==> src/rtl/fpu_seq_sub_if.sv <==
// Operand/result handshake bundle for fpu_seq_sub; op exists only with FPU_SEQ_ADDSUB_EN.
// The master drives operands and out_ready; the slave returns in_ready, out_valid, DIFF and busy.
interface fpu_seq_sub_if #(
    parameter int total_size = 32
);
    logic                  in_valid;
    logic                  in_ready;
    logic [total_size-1:0] A;
    logic [total_size-1:0] B;
`ifdef FPU_SEQ_ADDSUB_EN
    logic                  op;
`endif
    logic                  out_valid;
    logic                  out_ready;
    logic [total_size-1:0] DIFF;
    logic                  busy;

`ifdef FPU_SEQ_ADDSUB_EN
    modport master (output in_valid, A, B, op, out_ready,
                    input  in_ready, out_valid, DIFF, busy);
    modport slave  (input  in_valid, A, B, op, out_ready,
                    output in_ready, out_valid, DIFF, busy);
`else
    modport master (output in_valid, A, B, out_ready,
                    input  in_ready, out_valid, DIFF, busy);
    modport slave  (input  in_valid, A, B, out_ready,
                    output in_ready, out_valid, DIFF, busy);
`endif
endinterface

==> src/rtl/fpu_seq_sub.sv <==
// Sequential FP subtractor DIFF=A-B (A+B/A-B via op when FPU_SEQ_ADDSUB_EN); latency (diff+1)+1+(shifts+1)+1 edges, specials 1.
// Backpressure: DONE holds DIFF/out_valid until out_ready; in_ready only in IDLE, one operation in flight.
module fpu_seq_sub #(
    parameter int M_size     = 23,
    parameter int E_size     = 8,
    parameter int total_size = 1 + E_size + M_size
) (
    input  logic         clk,
    input  logic         rst_n,
    fpu_seq_sub_if.slave io_bus
);
    localparam int MW = M_size + 2;
    localparam logic [E_size-1:0] EXP_ONES = '1;

    typedef enum logic [2:0] {S_IDLE, S_ALIGN, S_ADD, S_NORM, S_DONE} state_t;

    state_t                r_state;
    logic                  r_sign_big;
    logic                  r_sign_sml;
    logic                  r_sign_res;
    logic [E_size-1:0]     r_exp;
    logic [E_size-1:0]     r_diff;
    logic [MW-1:0]         r_mant_big;
    logic [MW-1:0]         r_mant_sml;
    logic [total_size-1:0] r_dat;
    logic                  r_in_rdy;
    logic                  r_out_vld;
    logic                  r_busy;

    logic                  w_sign_a;
    logic                  w_sign_b;
    logic [E_size-1:0]     w_exp_a;
    logic [E_size-1:0]     w_exp_b;
    logic [M_size-1:0]     w_frac_a;
    logic [M_size-1:0]     w_frac_b;
    logic [MW-1:0]         w_mant_a;
    logic [MW-1:0]         w_mant_b;
    logic                  w_spec_a;
    logic                  w_spec_b;
    logic                  w_spec_nan;
    logic                  w_spec_sign;
    logic                  w_a_big;
    logic [total_size-1:0] w_spec_dat;
    logic [MW-1:0]         w_sum;
    logic [E_size-1:0]     w_exp_inc;
    logic [E_size-1:0]     w_exp_dec;

    always_comb begin
        w_sign_a = io_bus.A[total_size-1];
`ifdef FPU_SEQ_ADDSUB_EN
        w_sign_b = io_bus.B[total_size-1] ^ io_bus.op;
`else
        w_sign_b = ~io_bus.B[total_size-1];
`endif
        w_exp_a  = io_bus.A[total_size-2 -: E_size];
        w_exp_b  = io_bus.B[total_size-2 -: E_size];
        w_frac_a = io_bus.A[M_size-1:0];
        w_frac_b = io_bus.B[M_size-1:0];
        // Exponent zero flushes the operand to zero: no hidden bit.
        w_mant_a = (w_exp_a == '0) ? '0 : {1'b0, 1'b1, w_frac_a};
        w_mant_b = (w_exp_b == '0) ? '0 : {1'b0, 1'b1, w_frac_b};
        w_spec_a = &w_exp_a;
        w_spec_b = &w_exp_b;
        w_a_big  = (w_exp_a >= w_exp_b);
        // Inf with opposite effective signs cancels to NaN.
        w_spec_nan  = (w_spec_a & (|w_frac_a)) | (w_spec_b & (|w_frac_b))
                    | (w_spec_a & w_spec_b & (w_sign_a != w_sign_b));
        w_spec_sign = w_spec_a ? w_sign_a : w_sign_b;
        w_spec_dat  = {w_spec_sign, EXP_ONES, {(M_size-1){1'b0}}, w_spec_nan};
        w_sum       = r_mant_big + r_mant_sml;
        w_exp_inc   = r_exp + E_size'(1);
        w_exp_dec   = r_exp - E_size'(1);
    end

    always_ff @(posedge clk) begin
        if (!rst_n) begin
            r_state    <= S_IDLE;
            r_sign_big <= 1'b0;
            r_sign_sml <= 1'b0;
            r_sign_res <= 1'b0;
            r_exp      <= '0;
            r_diff     <= '0;
            r_mant_big <= '0;
            r_mant_sml <= '0;
            r_dat      <= '0;
            r_in_rdy   <= 1'b1;
            r_out_vld  <= 1'b0;
            r_busy     <= 1'b0;
        end else begin
            case (r_state)
                S_IDLE: begin
                    if (io_bus.in_valid) begin
                        r_in_rdy <= 1'b0;
                        r_busy   <= 1'b1;
                        if (w_spec_a | w_spec_b) begin
                            r_dat     <= w_spec_dat;
                            r_out_vld <= 1'b1;
                            r_state   <= S_DONE;
                        end else begin
                            r_exp      <= w_a_big ? w_exp_a : w_exp_b;
                            r_diff     <= w_a_big ? (w_exp_a - w_exp_b) : (w_exp_b - w_exp_a);
                            r_mant_big <= w_a_big ? w_mant_a : w_mant_b;
                            r_mant_sml <= w_a_big ? w_mant_b : w_mant_a;
                            r_sign_big <= w_a_big ? w_sign_a : w_sign_b;
                            r_sign_sml <= w_a_big ? w_sign_b : w_sign_a;
                            r_state    <= S_ALIGN;
                        end
                    end
                end
                S_ALIGN: begin
                    if (r_diff == '0) begin
                        r_state <= S_ADD;
                    end else if (r_diff > E_size'(M_size + 1)) begin
                        r_mant_sml <= '0;
                        r_diff     <= '0;
                    end else begin
                        r_mant_sml <= r_mant_sml >> 1;
                        r_diff     <= r_diff - E_size'(1);
                    end
                end
                S_ADD: begin
                    // r_mant_big carries the result magnitude into NORM.
                    if (r_sign_big == r_sign_sml) begin
                        r_mant_big <= w_sum;
                        r_sign_res <= r_sign_big;
                        r_state    <= S_NORM;
                    end else if (r_mant_big == r_mant_sml) begin
                        r_dat     <= '0;
                        r_out_vld <= 1'b1;
                        r_state   <= S_DONE;
                    end else if (r_mant_big > r_mant_sml) begin
                        r_mant_big <= r_mant_big - r_mant_sml;
                        r_sign_res <= r_sign_big;
                        r_state    <= S_NORM;
                    end else begin
                        r_mant_big <= r_mant_sml - r_mant_big;
                        r_sign_res <= r_sign_sml;
                        r_state    <= S_NORM;
                    end
                end
                S_NORM: begin
                    if (r_mant_big[MW-1]) begin
                        if (w_exp_inc == EXP_ONES)
                            r_dat <= {r_sign_res, EXP_ONES, {M_size{1'b0}}};
                        else
                            r_dat <= {r_sign_res, w_exp_inc, r_mant_big[M_size:1]};
                        r_out_vld <= 1'b1;
                        r_state   <= S_DONE;
                    end else if (!r_mant_big[M_size]) begin
                        if (w_exp_dec == '0) begin
                            r_dat     <= {r_sign_res, {(total_size-1){1'b0}}};
                            r_out_vld <= 1'b1;
                            r_state   <= S_DONE;
                        end else begin
                            r_mant_big <= r_mant_big << 1;
                            r_exp      <= w_exp_dec;
                        end
                    end else begin
                        r_dat     <= {r_sign_res, r_exp, r_mant_big[M_size-1:0]};
                        r_out_vld <= 1'b1;
                        r_state   <= S_DONE;
                    end
                end
                S_DONE: begin
                    if (io_bus.out_ready) begin
                        r_out_vld <= 1'b0;
                        r_in_rdy  <= 1'b1;
                        r_busy    <= 1'b0;
                        r_state   <= S_IDLE;
                    end
                end
                default: r_state <= S_IDLE;
            endcase
        end
    end

    assign io_bus.in_ready  = r_in_rdy;
    assign io_bus.out_valid = r_out_vld;
    assign io_bus.DIFF      = r_dat;
    assign io_bus.busy      = r_busy;
endmodule

==> src/flat_wrapper.sv <==
// flat-port wrapper written by rule: the top's interface ports become plain ports
module fpu_seq_sub_flat 
#(
    parameter int M_size     = 23,
    parameter int E_size     = 8,
    parameter int total_size = 1 + E_size + M_size
)
  (clk, rst_n, io_bus_in_valid, io_bus_A, io_bus_B, io_bus_out_ready, io_bus_in_ready, io_bus_out_valid, io_bus_DIFF, io_bus_busy);
  fpu_seq_sub_if #(.total_size(total_size)) io_bus_i ();
  input  logic clk;
  input  logic rst_n;
  input wire logic [$bits(io_bus_i.in_valid)-1:0] io_bus_in_valid;
  input wire logic [$bits(io_bus_i.A)-1:0] io_bus_A;
  input wire logic [$bits(io_bus_i.B)-1:0] io_bus_B;
  input wire logic [$bits(io_bus_i.out_ready)-1:0] io_bus_out_ready;
  output wire logic [$bits(io_bus_i.in_ready)-1:0] io_bus_in_ready;
  output wire logic [$bits(io_bus_i.out_valid)-1:0] io_bus_out_valid;
  output wire logic [$bits(io_bus_i.DIFF)-1:0] io_bus_DIFF;
  output wire logic [$bits(io_bus_i.busy)-1:0] io_bus_busy;
  assign io_bus_i.in_valid = io_bus_in_valid;
  assign io_bus_i.A = io_bus_A;
  assign io_bus_i.B = io_bus_B;
  assign io_bus_i.out_ready = io_bus_out_ready;
  assign io_bus_in_ready = io_bus_i.in_ready;
  assign io_bus_out_valid = io_bus_i.out_valid;
  assign io_bus_DIFF = io_bus_i.DIFF;
  assign io_bus_busy = io_bus_i.busy;
  fpu_seq_sub #(.M_size(M_size), .E_size(E_size), .total_size(total_size)) u_core (.clk(clk), .rst_n(rst_n), .io_bus(io_bus_i));
endmodule
==> config.mk <==
export PLATFORM = asap7
export DESIGN_NAME = fpu_seq_sub_flat
export DESIGN_NICKNAME = d
export VERILOG_FILES = /design/src/rtl/fpu_seq_sub_if.sv /design/src/rtl/fpu_seq_sub.sv /design/src/flat_wrapper.sv
export SDC_FILE = /design/constraint.sdc
export NUM_CORES = 1
export LEC_CHECK = 0
export BUFFER_PORTS_ARGS = -buffer_cell BUFx2_ASAP7_75t_R
export CORE_MARGIN = 1.2
export CORE_UTILIZATION = 40
export CORNER = TC
export CTS_BUF_LIST = BUFx8_ASAP7_75t_R
export DETAILED_ROUTE_END_ITERATION = 7
export GPL_TIMING_DRIVEN = 0
export SLEW_MARGIN = 20
export SYNTH_ARGS = -nofsm -noshare
export SYNTH_HDL_FRONTEND = slang
export SYNTH_SLANG_ARGS = --single-unit
==> constraint.sdc <==
# times in ps, capacitances in fF
create_clock -name clk -period 460 [get_ports clk]
set_clock_uncertainty 10 [all_clocks]
set_input_delay 92 -clock clk [delete_from_list [all_inputs] [get_ports clk]]
set_output_delay 92 -clock clk [all_outputs]
set_load 5 [all_outputs]
# [Word-level counts from Yosys, hierarchy flattened]
# Cells that the tools add are included.
# Widths: inputs -> output; s select.
[op_classes] n_mux=70 reduce_logical=25 add_sub_neg=8 n_eq_ne=22 order_cmp=3 bitwise=9
[op_table] operator="$mux 25" count=12
[op_table] operator="$mux 32" count=7
[op_table] operator="$mux 24" count=4
[op_table] operator="$pmux 32 s3" count=1
[op_table] operator="$mux 8" count=11
[op_table] operator="$pmux 25 s3" count=1
[op_table] operator="$pmux 25 s2" count=1
[op_table] operator="$sub 25x25->25" count=2
[op_table] operator="$reduce_or 23->1" count=2
[op_table] operator="$logic_not 8->1" count=4
[op_table] operator="$pmux 8 s2" count=2
[op_table] operator="$mux 31" count=1
[op_table] operator="$mux 3" count=9
[op_table] operator="$add 25x25->25" count=1
[op_table] operator="$eq 25x25->1" count=1
[op_table] operator="$gt 25x25->1" count=1
[op_table] operator="$mux 1" count=17
[op_table] operator="$ne 2x2->1 const B" count=8
[op_table] operator="$reduce_and 8->1" count=2
[op_table] operator="$sub 8x1->8 const B" count=2
[op_table] operator="$sub 8x8->8" count=2
[op_table] operator="$pmux 3 s5" count=1
[op_table] operator="$reduce_and 7->1" count=2
[op_table] operator="$reduce_and 4->1" count=3
[op_table] operator="25 further kinds" count=40
[totals] wordCells=151 out_inout_bits=35 in_bits=68 register_bits=107

# [Longest topological paths before layout]
# Gate-level depths: netlist of the first run.
[depth] word_depth=7 mapped_depth=15 depth_no_buf=14

# [Worst setup path before layout of the first run]
# OpenSTA, ideal clock, no wires.
[synth_path] path_kind="flip-flop to flip-flop" from="register u_core.r_mant_big[1]" to="register u_core.r_mant_big[23]" setup_time_ps=19.2 stages_incl_launch_ff=16 period_less_slack_ps=534.5 path_slack_ps=-74.5 t_required_ps=430.8 path_buffers=1 arrival_time_ps=505.3 path_cell_list="DFFHQNx1 BUFx6f INVx1 FAx1 INVx1 FAx1 MAJx2 MAJx2 OA211x2 OA211x2 OA21x2 OA21x2 OR4x1 NAND3x1 OA211x2 AO211x2"
[synth_via] elab_chain_cells=5 elab_cells_between_ends=11 classes_between="add/sub (3); order compare (1); eq/ne (2); mux (4); reduce/logical (1)"
[synth_rtl] element="start, declared" line="fpu_seq_sub.sv:23" source="logic [MW-1:0] r_mant_big;"
[synth_rtl] element="start signal, assigned" line="fpu_seq_sub.sv:102" source="r_mant_big <= w_a_big ? w_mant_a : w_mant_b;"
[synth_rtl] element="start signal, assigned" line="fpu_seq_sub.sv:124" source="r_mant_big <= w_sum;"
[synth_rtl] element="start signal, assigned" line="fpu_seq_sub.sv:132" source="r_mant_big <= r_mant_big - r_mant_sml;"
[synth_rtl] element="$sub 25x25->25 (tied with other cells)" line="fpu_seq_sub.sv:136" source="r_mant_big <= r_mant_sml - r_mant_big;"
[synth_rtl] element="$mux 25" line="fpu_seq_sub.sv:131" source="end else if (r_mant_big > r_mant_sml) begin"
[synth_rtl] element="$mux 25" line="fpu_seq_sub.sv:127" source="end else if (r_mant_big == r_mant_sml) begin"
[synth_rtl] element="$mux 25" line="fpu_seq_sub.sv:123" source="if (r_sign_big == r_sign_sml) begin"
[synth_rtl] element="$pmux 25 s3" line="fpu_seq_sub.sv:90" source="case (r_state)"
# Several ways; a longest one is shown, not always the timed one. The select of a mux whose other input is x is not followed.
# A chain may end at the register's enable or synchronous reset.

# [Worst setup path after layout of the first run]
# Ends and elaborated chain as after synthesis.

==> results of run 1 <==
## area by class of cell
type / instances / area [µm²] / area share
Clock inverter: 6 / 0.758 / 0.00387
Clock buffer: 10 / 1.75 / 0.00894
Timing Repair Buffer: 141 / 11.3 / 0.0579
Sequential cell: 106 / 30.9 / 0.158
Buffer: 144 / 12.5 / 0.0637
Inverter: 136 / 6.09 / 0.0311
Tap cell: 154 / 4.49 / 0.0229
Multi-Input combinational cell: 1173 / 128 / 0.653
## state kept, by name, indices dropped and copies added, names as in the netlist
name and cells:
u_core.r_state 3, u_core.io_bus.in_ready 1, u_core.r_sign_sml 1, u_core.r_sign_res 1, u_core.r_diff 8, u_core.io_bus.out_valid 1
u_core.io_bus.DIFF 32, u_core.r_mant_big 25, u_core.r_sign_big 1, u_core.io_bus.busy 1, u_core.r_exp 8, u_core.r_mant_sml 24
## final timing paths
| path | endpoint | slack, ps | cells past startpoint |
|---|---|---|---|
| worst min register to register | u_core.io_bus.DIFF[23] | 53 | 1 |
| worst min-delay path | u_core.io_bus.DIFF[23] | 53 | 1 |
| worst max-delay path | u_core.r_mant_big[23] | -41 | 15 |
| worst max register to register | u_core.r_mant_big[23] | -41 | 15 |
## Yosys cell counts (all sizes together) (27+ instances only)
library cell | instances | share of area
OR3 | 65 | 0.032
AO32 | 60 | 0.040
MAJ | 42 | 0.031
OR2 | 63 | 0.031
OA211 | 71 | 0.047
BUF | 144 | 0.066
OAI21 | 57 | 0.038
AND3 | 108 | 0.054
NAND2 | 76 | 0.039
INV | 136 | 0.034
AO221 | 27 | 0.023
DFFHQN | 106 | 0.18
AND2 | 120 | 0.060
OA21 | 84 | 0.049
XNOR2 | 38 | 0.035
AO21 | 119 | 0.059
OR4 | 28 | 0.016
NOR2 | 31 | 0.015
## repair_timing
| action | in CTS | in global routing |
|---|---|---|
| setup buffers | 28 | 15 |
| resized for setup | 32 | 13 |
| cloned | 2 | 1 |
| setup endpoints to repair | 53 | 47 |
| endpoints found under the hold margin | 0 | 0 |
| pin swaps | 41 | 37 |
## where the power goes
| part | switching (mW) | leakage [nW] | internal, mW |
|---|---|---|---|
| clock | 0.110 | 3.11 | 0.0819 |
| combinational | 1.48 | 151 | 1.17 |
| sequential | 0.0490 | 23.8 | 0.421 |
## cell families after synthesis
group,Yosys count,share of synthesized area
AND/OR/NAND/NOR,550,0.289
AO/OA/AOI/OAI,527,0.354
buffers and inverters,280,0.100
flip-flops,106,0.176
XOR/XNOR,49,0.0453
adder cells (fa/ha/maj),46,0.0360
## layer usage
metal	GRT usage	routed length (µm)	vias up	share of wire
M7	0	0	-	0
M3	0.259	2870	1346	0.49
M6	0	4	0	0.00068
M4	0.0406	722	178	0.12
M2	0.285	2090	8937	0.36
M1	-	-	5956	-
M5	0.0264	168	7	0.029
## per-stage QoR
step	hold WS, ps	power (mW)	std cells
after floorplan	46.6	2.57	1558
after global placement	52.8	2.94	1808
after detailed placement	52.4	2.94	1808
after CTS	53.2	3.22	1854
after global routing	54.2	3.40	1870
final	53.1	3.32	1870
## worst max-delay path, cell delays in order, from the launching register on
cell	delay [ps]
DFFHQNx1	59
BUFx6f	25
INVx5	8
FAx1	20
INVx1	19
FAx1	26
MAJx2	39
MAJx2	30
OA211x2	39
OA211x2	40
OA21x2	30
OA21x2	27
OR4x1	41
NAND3x1	20
OA211x2	30
AO211x2	22
==> flow_summary.json, run 1 <==
{
  "dp_slack_ps": -88.6,
  "timing_max_transition_violations_final": 0,
  "avgRoutedWirePerCell_um": 3.13,
  "async_reset_ff_frac": 0,
  "p_leak_nw": 178,
  "max_cap_violations": 0,
  "clkSinkCount": 106,
  "cts_root_buffer": "BUFx8",
  "detail_route.first_pass.iterations": 4,
  "die_area_um2": 545,
  "drive_gt1_frac": 0.445,
  "synth-seq-cells": 106,
  "clock_tree.buffer_depth": 2,
  "layout.cells.most_common": "BUFx2",
  "highest_count_cells_in_the_layout_ignoring_fill_and_taps": "197 x BUFx2, 131 x INVx1, 119 x AND2x2, 118 x AO21x1, 107 x AND3x1",
  "first_pass_grt_wire_length_mm": 8.37,
  "synthDistinctLibCells": 47,
  "launching_point_of_the_worst_reg2reg_path": "u_core.r_mant_big[1]",
  "hold_path.class": "reg2reg",
  "hp-start": "u_core.io_bus.DIFF[23]",
  "core-area_um2": 434,
  "fin_setup_tns_ps": -367,
  "floorplan.initialDensity": 0.404,
  "global_route_congestion_overflow_total": 0,
  "pwr_density_cell_nw_per_um2": 16900,
  "synth.cell_area_um2": 176,
  "number_of_nets_with_antenna_violations_after_routing": 0,
  "worst_ir_drop_vdd_uv": 6200,
  "max_freq_mhz": 2000,
  "grt_setup_unrepaired": "yes",
  "cp-end-kind": "flop",
  "worst_ep_required_time_ps": 498,
  "placed_area_um2": 187,
  "run_status": "finished with violations",
  "clock_pin_slew_worst_setup_and_hold_paths_ps": 21,
  "layout-area-overhead-vs-synth_pct": 11.5,
  "timing.final.setup_violations": 23,
  "failed_checks": "setup timing",
  "seq_area_frac_synth": 0.176,
  "remaining_drc_errors": 0,
  "yosys_most_used_dff": "DFFHQNx1",
  "hold_viol_final": 0,
  "totalWireLength_mm": 5.85,
  "groute.usage.overall": 0.126,
  "vias_in_the_first_global_route": 13800,
  "placement_rows": 77,
  "io_buffer_count": 96,
  "gp_routability_congestion": 0.638,
  "critical_path.startpoint": "u_core.r_mant_big[1]",
  "synth.yosys.warnings": 1,
  "finalWorstPathRequiredPeriod_ps": 501,
  "worstSetupPathType": "reg2reg",
  "drt_iter0_drc": 462,
  "fill_cells": 2337,
  "share_of_the_cycle_needed_by_the_critical_path_after_routing": 1.09,
  "layout.nets": 1783,
  "dr_total_vias": 16400,
  "vias_per_cell": 8.78,
  "worst_setup_path_start_kind": "flop",
  "netlist_instances": 1558,
  "synth.net_count": 1630,
  "die_height_um": 23.4,
  "fin_ws_ps": -40.5,
  "detailedPlacementHpwl_mm": 4.56,
  "critPathArrivalTime_ps": 538,
  "num_io_pins": 103,
  "tritoncts": "done",
  "largest_net_degree_at_the_start_of_global_routing": 19,
  "tritoncts.num_buffers": 9,
  "worstSkewPairLatency_ps": 61,
  "cts-htree-levels": 3,
  "hold_bufs_inserted_after_cts": 0,
  "post-route-util": 0.451,
  "cp_max_fo": 4,
  "number_of_inserted_diodes": 0,
  "die_x_um": 23.4,
  "tightestPinTransition_ps": 87.0,
  "max_slew_margin": 0.728,
  "avg_inst_size_synth_um2": 0.113,
  "post-route-cell-area_um2": 196
}
Power figures use the tool's default switching activity.
==> inputs of run 2 (changes only) <==
--- a/config.mk
+++ b/config.mk
@@ -6,12 +6,13 @@
 export NUM_CORES = 1
 export LEC_CHECK = 0
 export BUFFER_PORTS_ARGS = -buffer_cell BUFx2_ASAP7_75t_R
-export CORE_MARGIN = 1.2
+export CORE_MARGIN = 1
 export CORE_UTILIZATION = 40
 export CORNER = TC
 export CTS_BUF_LIST = BUFx8_ASAP7_75t_R
 export DETAILED_ROUTE_END_ITERATION = 7
 export GPL_TIMING_DRIVEN = 0
+export PLACE_DENSITY = 0.73
 export SLEW_MARGIN = 20
 export SYNTH_ARGS = -nofsm -noshare
 export SYNTH_HDL_FRONTEND = slang
==> constraint.sdc (replaced) <==
# times in ps, capacitances in fF
create_clock -name clk -period 434 [get_ports clk]
set_clock_uncertainty 10 [all_clocks]
set_input_delay 86.8 -clock clk [delete_from_list [all_inputs] [get_ports clk]]
set_output_delay 86.8 -clock clk [all_outputs]
set_load 5 [all_outputs]
==> flow_summary.json, run 2 (same netlist as run 1, synthesis figures left out) <==
{
  "highest_count_cells_in_the_layout_ignoring_fill_and_taps": "195 x BUFx2, 129 x INVx1, 118 x AND2x2, 118 x AO21x1, 107 x AND3x1",
  "placed_area_um2": 188,
  "worst_ep_required_time_ps": 474,
  "hold_viol_final": 0,
  "cp_max_fo": 3,
  "post-route-util": 0.460,
  "clock_pin_slew_worst_setup_and_hold_paths_ps": 24,
  "detail_route.first_pass.iterations": 4,
  "cp-end-kind": "flop",
  "num_io_pins": 103,
  "layout-area-overhead-vs-synth_pct": 13.9,
  "first_pass_grt_wire_length_mm": 8.21,
  "post-route-cell-area_um2": 200,
  "largest_net_degree_at_the_start_of_global_routing": 23,
  "slowest_delay_ps": 71,
  "fin_ws_ps": -65.2,
  "avgRoutedWirePerCell_um": 2.98,
  "drt_iter0_drc": 540,
  "layout.cells.most_common": "BUFx2",
  "placement_rows": 77,
  "reg2reg_setup_slack_ps": -65,
  "groute.usage.overall": 0.124,
  "max_freq_mhz": 2000,
  "worstReg2RegEnd": "u_core.r_mant_big[23]",
  "list_of_cells_traversed_by_the_critical_path": "NOR2x2, FAx1, INVx1, FAx1, MAJx2, MAJx2, OA211x2, OA211x2, OA21x2, OA21x2, OR4x1, NAND3x1, OA211x2, AO211x2",
  "r2r.worst_path.cells": 14,
  "gp_routability_congestion": 0.646,
  "tritoncts": "done",
  "floorplan.initialDensity": 0.404,
  "global_route_congestion_overflow_total": 0,
  "core-area_um2": 434,
  "worstSetupPathType": "reg2reg",
  "placed_cells": 1808,
  "p_total_mw": 3.61,
  "max_cap_violations": 0,
  "dp_slack_ps": -114,
  "timing.final.setup_violations": 69,
  "launching_point_of_the_worst_reg2reg_path": "u_core.r_mant_big[0]",
  "share_of_the_cycle_needed_by_the_critical_path_after_routing": 1.15,
  "final_cell_count_no_fill": 1887,
  "vias_per_cell": 8.83,
  "layout.nets": 1800,
  "timing_max_transition_violations_final": 0,
  "worst_setup_path_start_kind": "flop",
  "holdWs_ps": 53.4,
  "drive_gt1_frac": 0.455,
  "number_of_inserted_diodes": 0,
  "worst_ir_drop_vdd_uv": 6930,
  "max_slew_margin": 0.719,
  "detailedPlacementHpwl_mm": 4.33,
  "run_status": "finished with violations",
  "hold_bufs_inserted_after_cts": 0,
  "fill_cells": 2155,
  "pwr_density_cell_nw_per_um2": 18100,
  "vias_in_the_first_global_route": 14500,
  "tightestPinTransition_ps": 89.8,
  "remaining_drc_errors": 0,
  "critical-path-top-cell-by-count": "OA211x2",
  "totalWireLength_mm": 5.62,
  "fin_setup_tns_ps": -2797,
  "die_height_um": 23.0,
  "hold_path.class": "reg2reg",
  "failed_checks": "setup timing",
  "worstSkewPairLatency_ps": 62,
  "die_area_um2": 527,
  "crit_path_max_delay_cell_type": "DFFHQNx2",
  "grt_setup_unrepaired": "yes",
  "hp-start": "u_core.io_bus.DIFF[23]",
  "clkSinkCount": 106,
  "p_leak_nw": 184,
  "min_to": "u_core.io_bus.DIFF[23]",
  "max_reg_flops": 32,
  "critPathArrivalTime_ps": 539,
  "hold_depth": 1,
  "finalWorstPathRequiredPeriod_ps": 499,
  "number_of_nets_with_antenna_violations_after_routing": 0,
  "die_x_um": 23.0,
  "cts-htree-levels": 3,
  "tritoncts.num_buffers": 9,
  "cts_root_buffer": "BUFx8",
  "io_buffer_count": 96,
  "clock_tree.buffer_depth": 2,
  "dr_total_vias": 16700
}
==> run 2: layout make-up <==
type                            count  area, µm²  area share
Tap cell                          154       4.49      0.0225
Clock buffer                        9       1.57     0.00788
Buffer                            143       13.1      0.0657
Timing Repair Buffer              160       13.4      0.0670
Multi-Input combinational cell   1172        128       0.641
Inverter                          136       6.12      0.0306
Clock inverter                      7       2.16      0.0108
Sequential cell                   106       30.9       0.155
==> run 2: worst max-delay path by stage <==
| stage | start | to | slack, ps | depth (start not counted) |
|---|---|---|---|---|
| finish | u_core.r_mant_big[0] | u_core.r_mant_big[23] | -65 | 14 |
| global route | u_core.r_mant_big[1] | u_core.r_mant_big[23] | -72 | 15 |
| detailed placement | u_core.r_mant_big[1] | u_core.r_mant_big[23] | -114 | 15 |
| floorplan | u_core.r_mant_sml[1] | u_core.r_mant_big[23] | -72 | 14 |
| CTS | u_core.r_mant_big[1] | u_core.r_mant_big[23] | -67 | 15 |
| global placement | u_core.r_mant_big[1] | u_core.r_mant_big[23] | -111 | 15 |
==> run 2: metal layers <==
| metal | up-vias | wire length (µm) | GRT usage | share of wire |
|---|---|---|---|---|
| M6 | 2 | 16 | 0 | 0.0028 |
| M4 | 228 | 855 | 0.0399 | 0.15 |
| M3 | 1557 | 2710 | 0.252 | 0.48 |
| M2 | 8865 | 1770 | 0.270 | 0.31 |
| M1 | 5990 | - | - | - |
| M7 | - | 1 | 0 | 0.00018 |
| M5 | 12 | 270 | 0.0430 | 0.048 |
==> run 2: critical path: cells and delay by family, from the launching register on <==
family / cells / cell delay, ps
AO/OA/AOI/OAI: 6 / 181
flip-flops: 1 / 71
AND/OR/NAND/NOR: 3 / 78
adder cells (fa/ha/maj): 4 / 124
buffers and inverters: 1 / 19
==> run 2: what timing repair did <==
item,CTS,global route
pin swaps,52,45
setup buffers,45,12
gates resized for setup,53,15
endpoints found under the setup margin,68,83
gates cloned,7,1
==> run 2: power breakdown <==
part	total, mW	switching [mW]	internal, mW	leakage, nW
sequential	0.499	0.0530	0.446	23.8
combinational	2.89	1.58	1.31	156
clock	0.220	0.132	0.0872	3.55
total	3.61	1.77	1.84	184
==> inputs of run 3 (changes only) <==
==> constraint.sdc (replaced) <==
# times in ps, capacitances in fF
create_clock -name clk -period 434 [get_ports clk]
set_clock_uncertainty 10 [all_clocks]
set_input_delay 21.7 -clock clk [delete_from_list [all_inputs] [get_ports clk]]
set_output_delay 21.7 -clock clk [all_outputs]
set_load 5 [all_outputs]
==> flow_summary.json, run 3 (same netlist as run 1, synthesis figures left out) <==
{
  "dr_total_vias": 16800,
  "remaining_drc_errors": 0,
  "run_status": "finished with violations",
  "drt_iter0_drc": 423,
  "number_of_buffer_and_inverter_instances_along_the_worst_setup_path": 3,
  "slowest_delay_ps": 59,
  "cp-end-kind": "flop",
  "worst_setup_path_start_kind": "flop",
  "reg2reg_setup_slack_ps": -72,
  "worst_ir_drop_vdd_uv": 5900,
  "die_area_um2": 527,
  "die_height_um": 23.0,
  "worst_setup_path_endpoint": "u_core.r_mant_big[23]",
  "hp-start": "io_bus_A[31]",
  "fin_setup_tns_ps": -3415,
  "timing.final.setup_violations": 69,
  "finalWorstPathRequiredPeriod_ps": 506,
  "pwr_density_cell_nw_per_um2": 18100,
  "worstSkewPairLatency_ps": 60,
  "power.share.combinational": 0.809,
  "tritoncts": "done",
  "clkSinkCount": 106,
  "number_of_inserted_diodes": 0,
  "share_of_the_cycle_needed_by_the_critical_path_after_routing": 1.17,
  "hold_path.class": "in2reg",
  "critical_path.startpoint": "u_core.r_mant_big[1]",
  "detailedPlacementHpwl_mm": 4.41,
  "tightestPinTransition_ps": 86.4,
  "vias_per_cell": 8.94,
  "avgRoutedWirePerCell_um": 3.05,
  "launching_point_of_the_worst_reg2reg_path": "u_core.r_mant_big[1]",
  "layout-area-overhead-vs-synth_pct": 12.4,
  "r2r.worst_path.cells": 15,
  "global_route_congestion_overflow_total": 0,
  "failed_checks": "setup timing",
  "power.share.sequential": 0.140,
  "critical-path-top-delay-family": "compound AO/OA/AOI/OAI gates",
  "cts_root_buffer": "BUFx8",
  "floorplan.initialDensity": 0.404,
  "core-area_um2": 434,
  "io_buffer_count": 96,
  "critPathArrivalTime_ps": 544,
  "final_cell_count_no_fill": 1876,
  "cp_max_fo": 4,
  "gp_routability_congestion": 0.652,
  "m4_length_um": 935,
  "multi_input_area_um2": 128,
  "cell_internal_pwr_mw": 1.83,
  "cp.depth": 15,
  "register_area_um2": 30.9,
  "cts-htree-levels": 3,
  "hold_viol_final": 0,
  "groute.usage.overall": 0.126,
  "die_x_um": 23.0,
  "list_of_cells_traversed_by_the_critical_path": "BUFx6f, INVx5, FAx1, INVx1, FAx1, MAJx2, MAJx2, OA211x2, OA211x2, OA21x2, OA21x2, OR4x1, NAND3x1, OA211x2, AO211x2",
  "drive_gt1_frac": 0.449,
  "critical-path-top-cell-by-count": "OA211x2",
  "total_length_of_routed_m3_wires_mm": 2.75,
  "sw_ratio": 0.488,
  "highest_count_cells_in_the_layout_ignoring_fill_and_taps": "201 x BUFx2, 133 x INVx1, 119 x AND2x2, 118 x AO21x1, 105 x AND3x1",
  "max_freq_mhz": 1970,
  "placed_cells": 1808,
  "crit_path_max_delay_cell_type": "DFFHQNx1",
  "num_io_pins": 103,
  "fin_ws_ps": -72.3,
  "timing_max_transition_violations_final": 0,
  "layout.nets": 1791,
  "largest_net_degree_at_the_start_of_global_routing": 17,
  "clock_pin_slew_worst_setup_and_hold_paths_ps": 22,
  "tritoncts.num_buffers": 9,
  "first_pass_grt_wire_length_mm": 8.29,
  "placement_rows": 77,
  "max_slew_margin": 0.730,
  "vias_in_the_first_global_route": 14500,
  "detail_route.first_pass.iterations": 4,
  "fill_cells": 2165,
  "p_leak_nw": 181,
  "layout.cells.most_common": "BUFx2",
  "max_reg_flops": 32,
  "drt-m2-wl_mm": 1.79,
  "worst_ep_required_time_ps": 472,
  "totalWireLength_mm": 5.72,
  "number_of_nets_with_antenna_violations_after_routing": 0,
  "netSwitchingPower_mw": 1.75,
  "clock_tree.buffer_depth": 2,
  "grt_setup_unrepaired": "yes",
  "clock_power_share": 0.052,
  "worstReg2RegEnd": "u_core.r_mant_big[23]",
  "max_cap_violations": 0,
  "worstSetupPathType": "reg2reg"
}
[run 3: power by group through the flow]
stage	logic, mW	clock network [mW]	registers (mW)
2_1_floorplan	2.22	0	0.506
3_3_place_gp	2.57	0	0.513
3_5_place_dp	2.59	0	0.514
4_1_cts	2.76	0.185	0.498
5_1_grt	2.95	0.193	0.503
6_report	2.89	0.184	0.499
[run 3: final cells by class]
class	instances	share of cell area
buffer	143	0.0635
clock buffer	9	0.00798
clock inverter	5	0.00318
inverter	136	0.0309
multi-input combinational	1173	0.650
sequential	106	0.157
tap	154	0.0228
timing repair buffer	150	0.0650
[run 3: tightest hold or removal path: stages]
cell      delay (ps)
BUFx2             20
NAND2x1           12
OA211x2           25
AOI211x1          10
[run 3: layer usage]
| metal | vias up | track usage | share of wire |
|---|---|---|---|
| M7 | - | 0.000530 | 0 |
| M5 | 0 | 0.0351 | 0.042 |
| M3 | 1729 | 0.257 | 0.48 |
| M1 | 5973 | - | - |
| M4 | 215 | 0.0481 | 0.16 |
| M2 | 8847 | 0.270 | 0.31 |
| M6 | 0 | 0 | 0 |
[run 3: how the worst min path moves through the flow]
stage	slack, ps	endpoint	depth (start not counted)
2_1_floorplan	29	u_core.io_bus.in_ready	3
3_3_place_gp	52	u_core.io_bus.DIFF[23]	1
3_5_place_dp	52	u_core.io_bus.DIFF[23]	1
4_1_cts	4	u_core.r_sign_big	4
5_1_grt	8	u_core.r_sign_sml	4
6_report	5	u_core.r_sign_big	4
[run 3: metrics by stage]
stage / hold slack, ps / power (mW) / utilization / area, µm² / setup WS, ps
after floorplan: 28.8 / 2.72 / - / 176 / -71.6
after detailed placement: 51.9 / 3.10 / 0.431 / 187 / -114
after global routing: 7.72 / 3.65 / 0.454 / 197 / -76.7
final: 5.10 / 3.57 / 0.454 / 197 / -72.3
after CTS: 4.09 / 3.44 / 0.449 / 195 / -65.6
after global placement: 51.8 / 3.08 / 0.431 / 187 / -112
[run 3: timing repair]
action / CTS / global route
pin swaps: 28 / 36
endpoints found under the setup margin: 68 / 69
endpoints found under the hold margin: 4 / 0
setup buffers: 29 / 16
gates resized for setup: 58 / 21
cloned: 8 / 2
hold buffers: 2 / 0
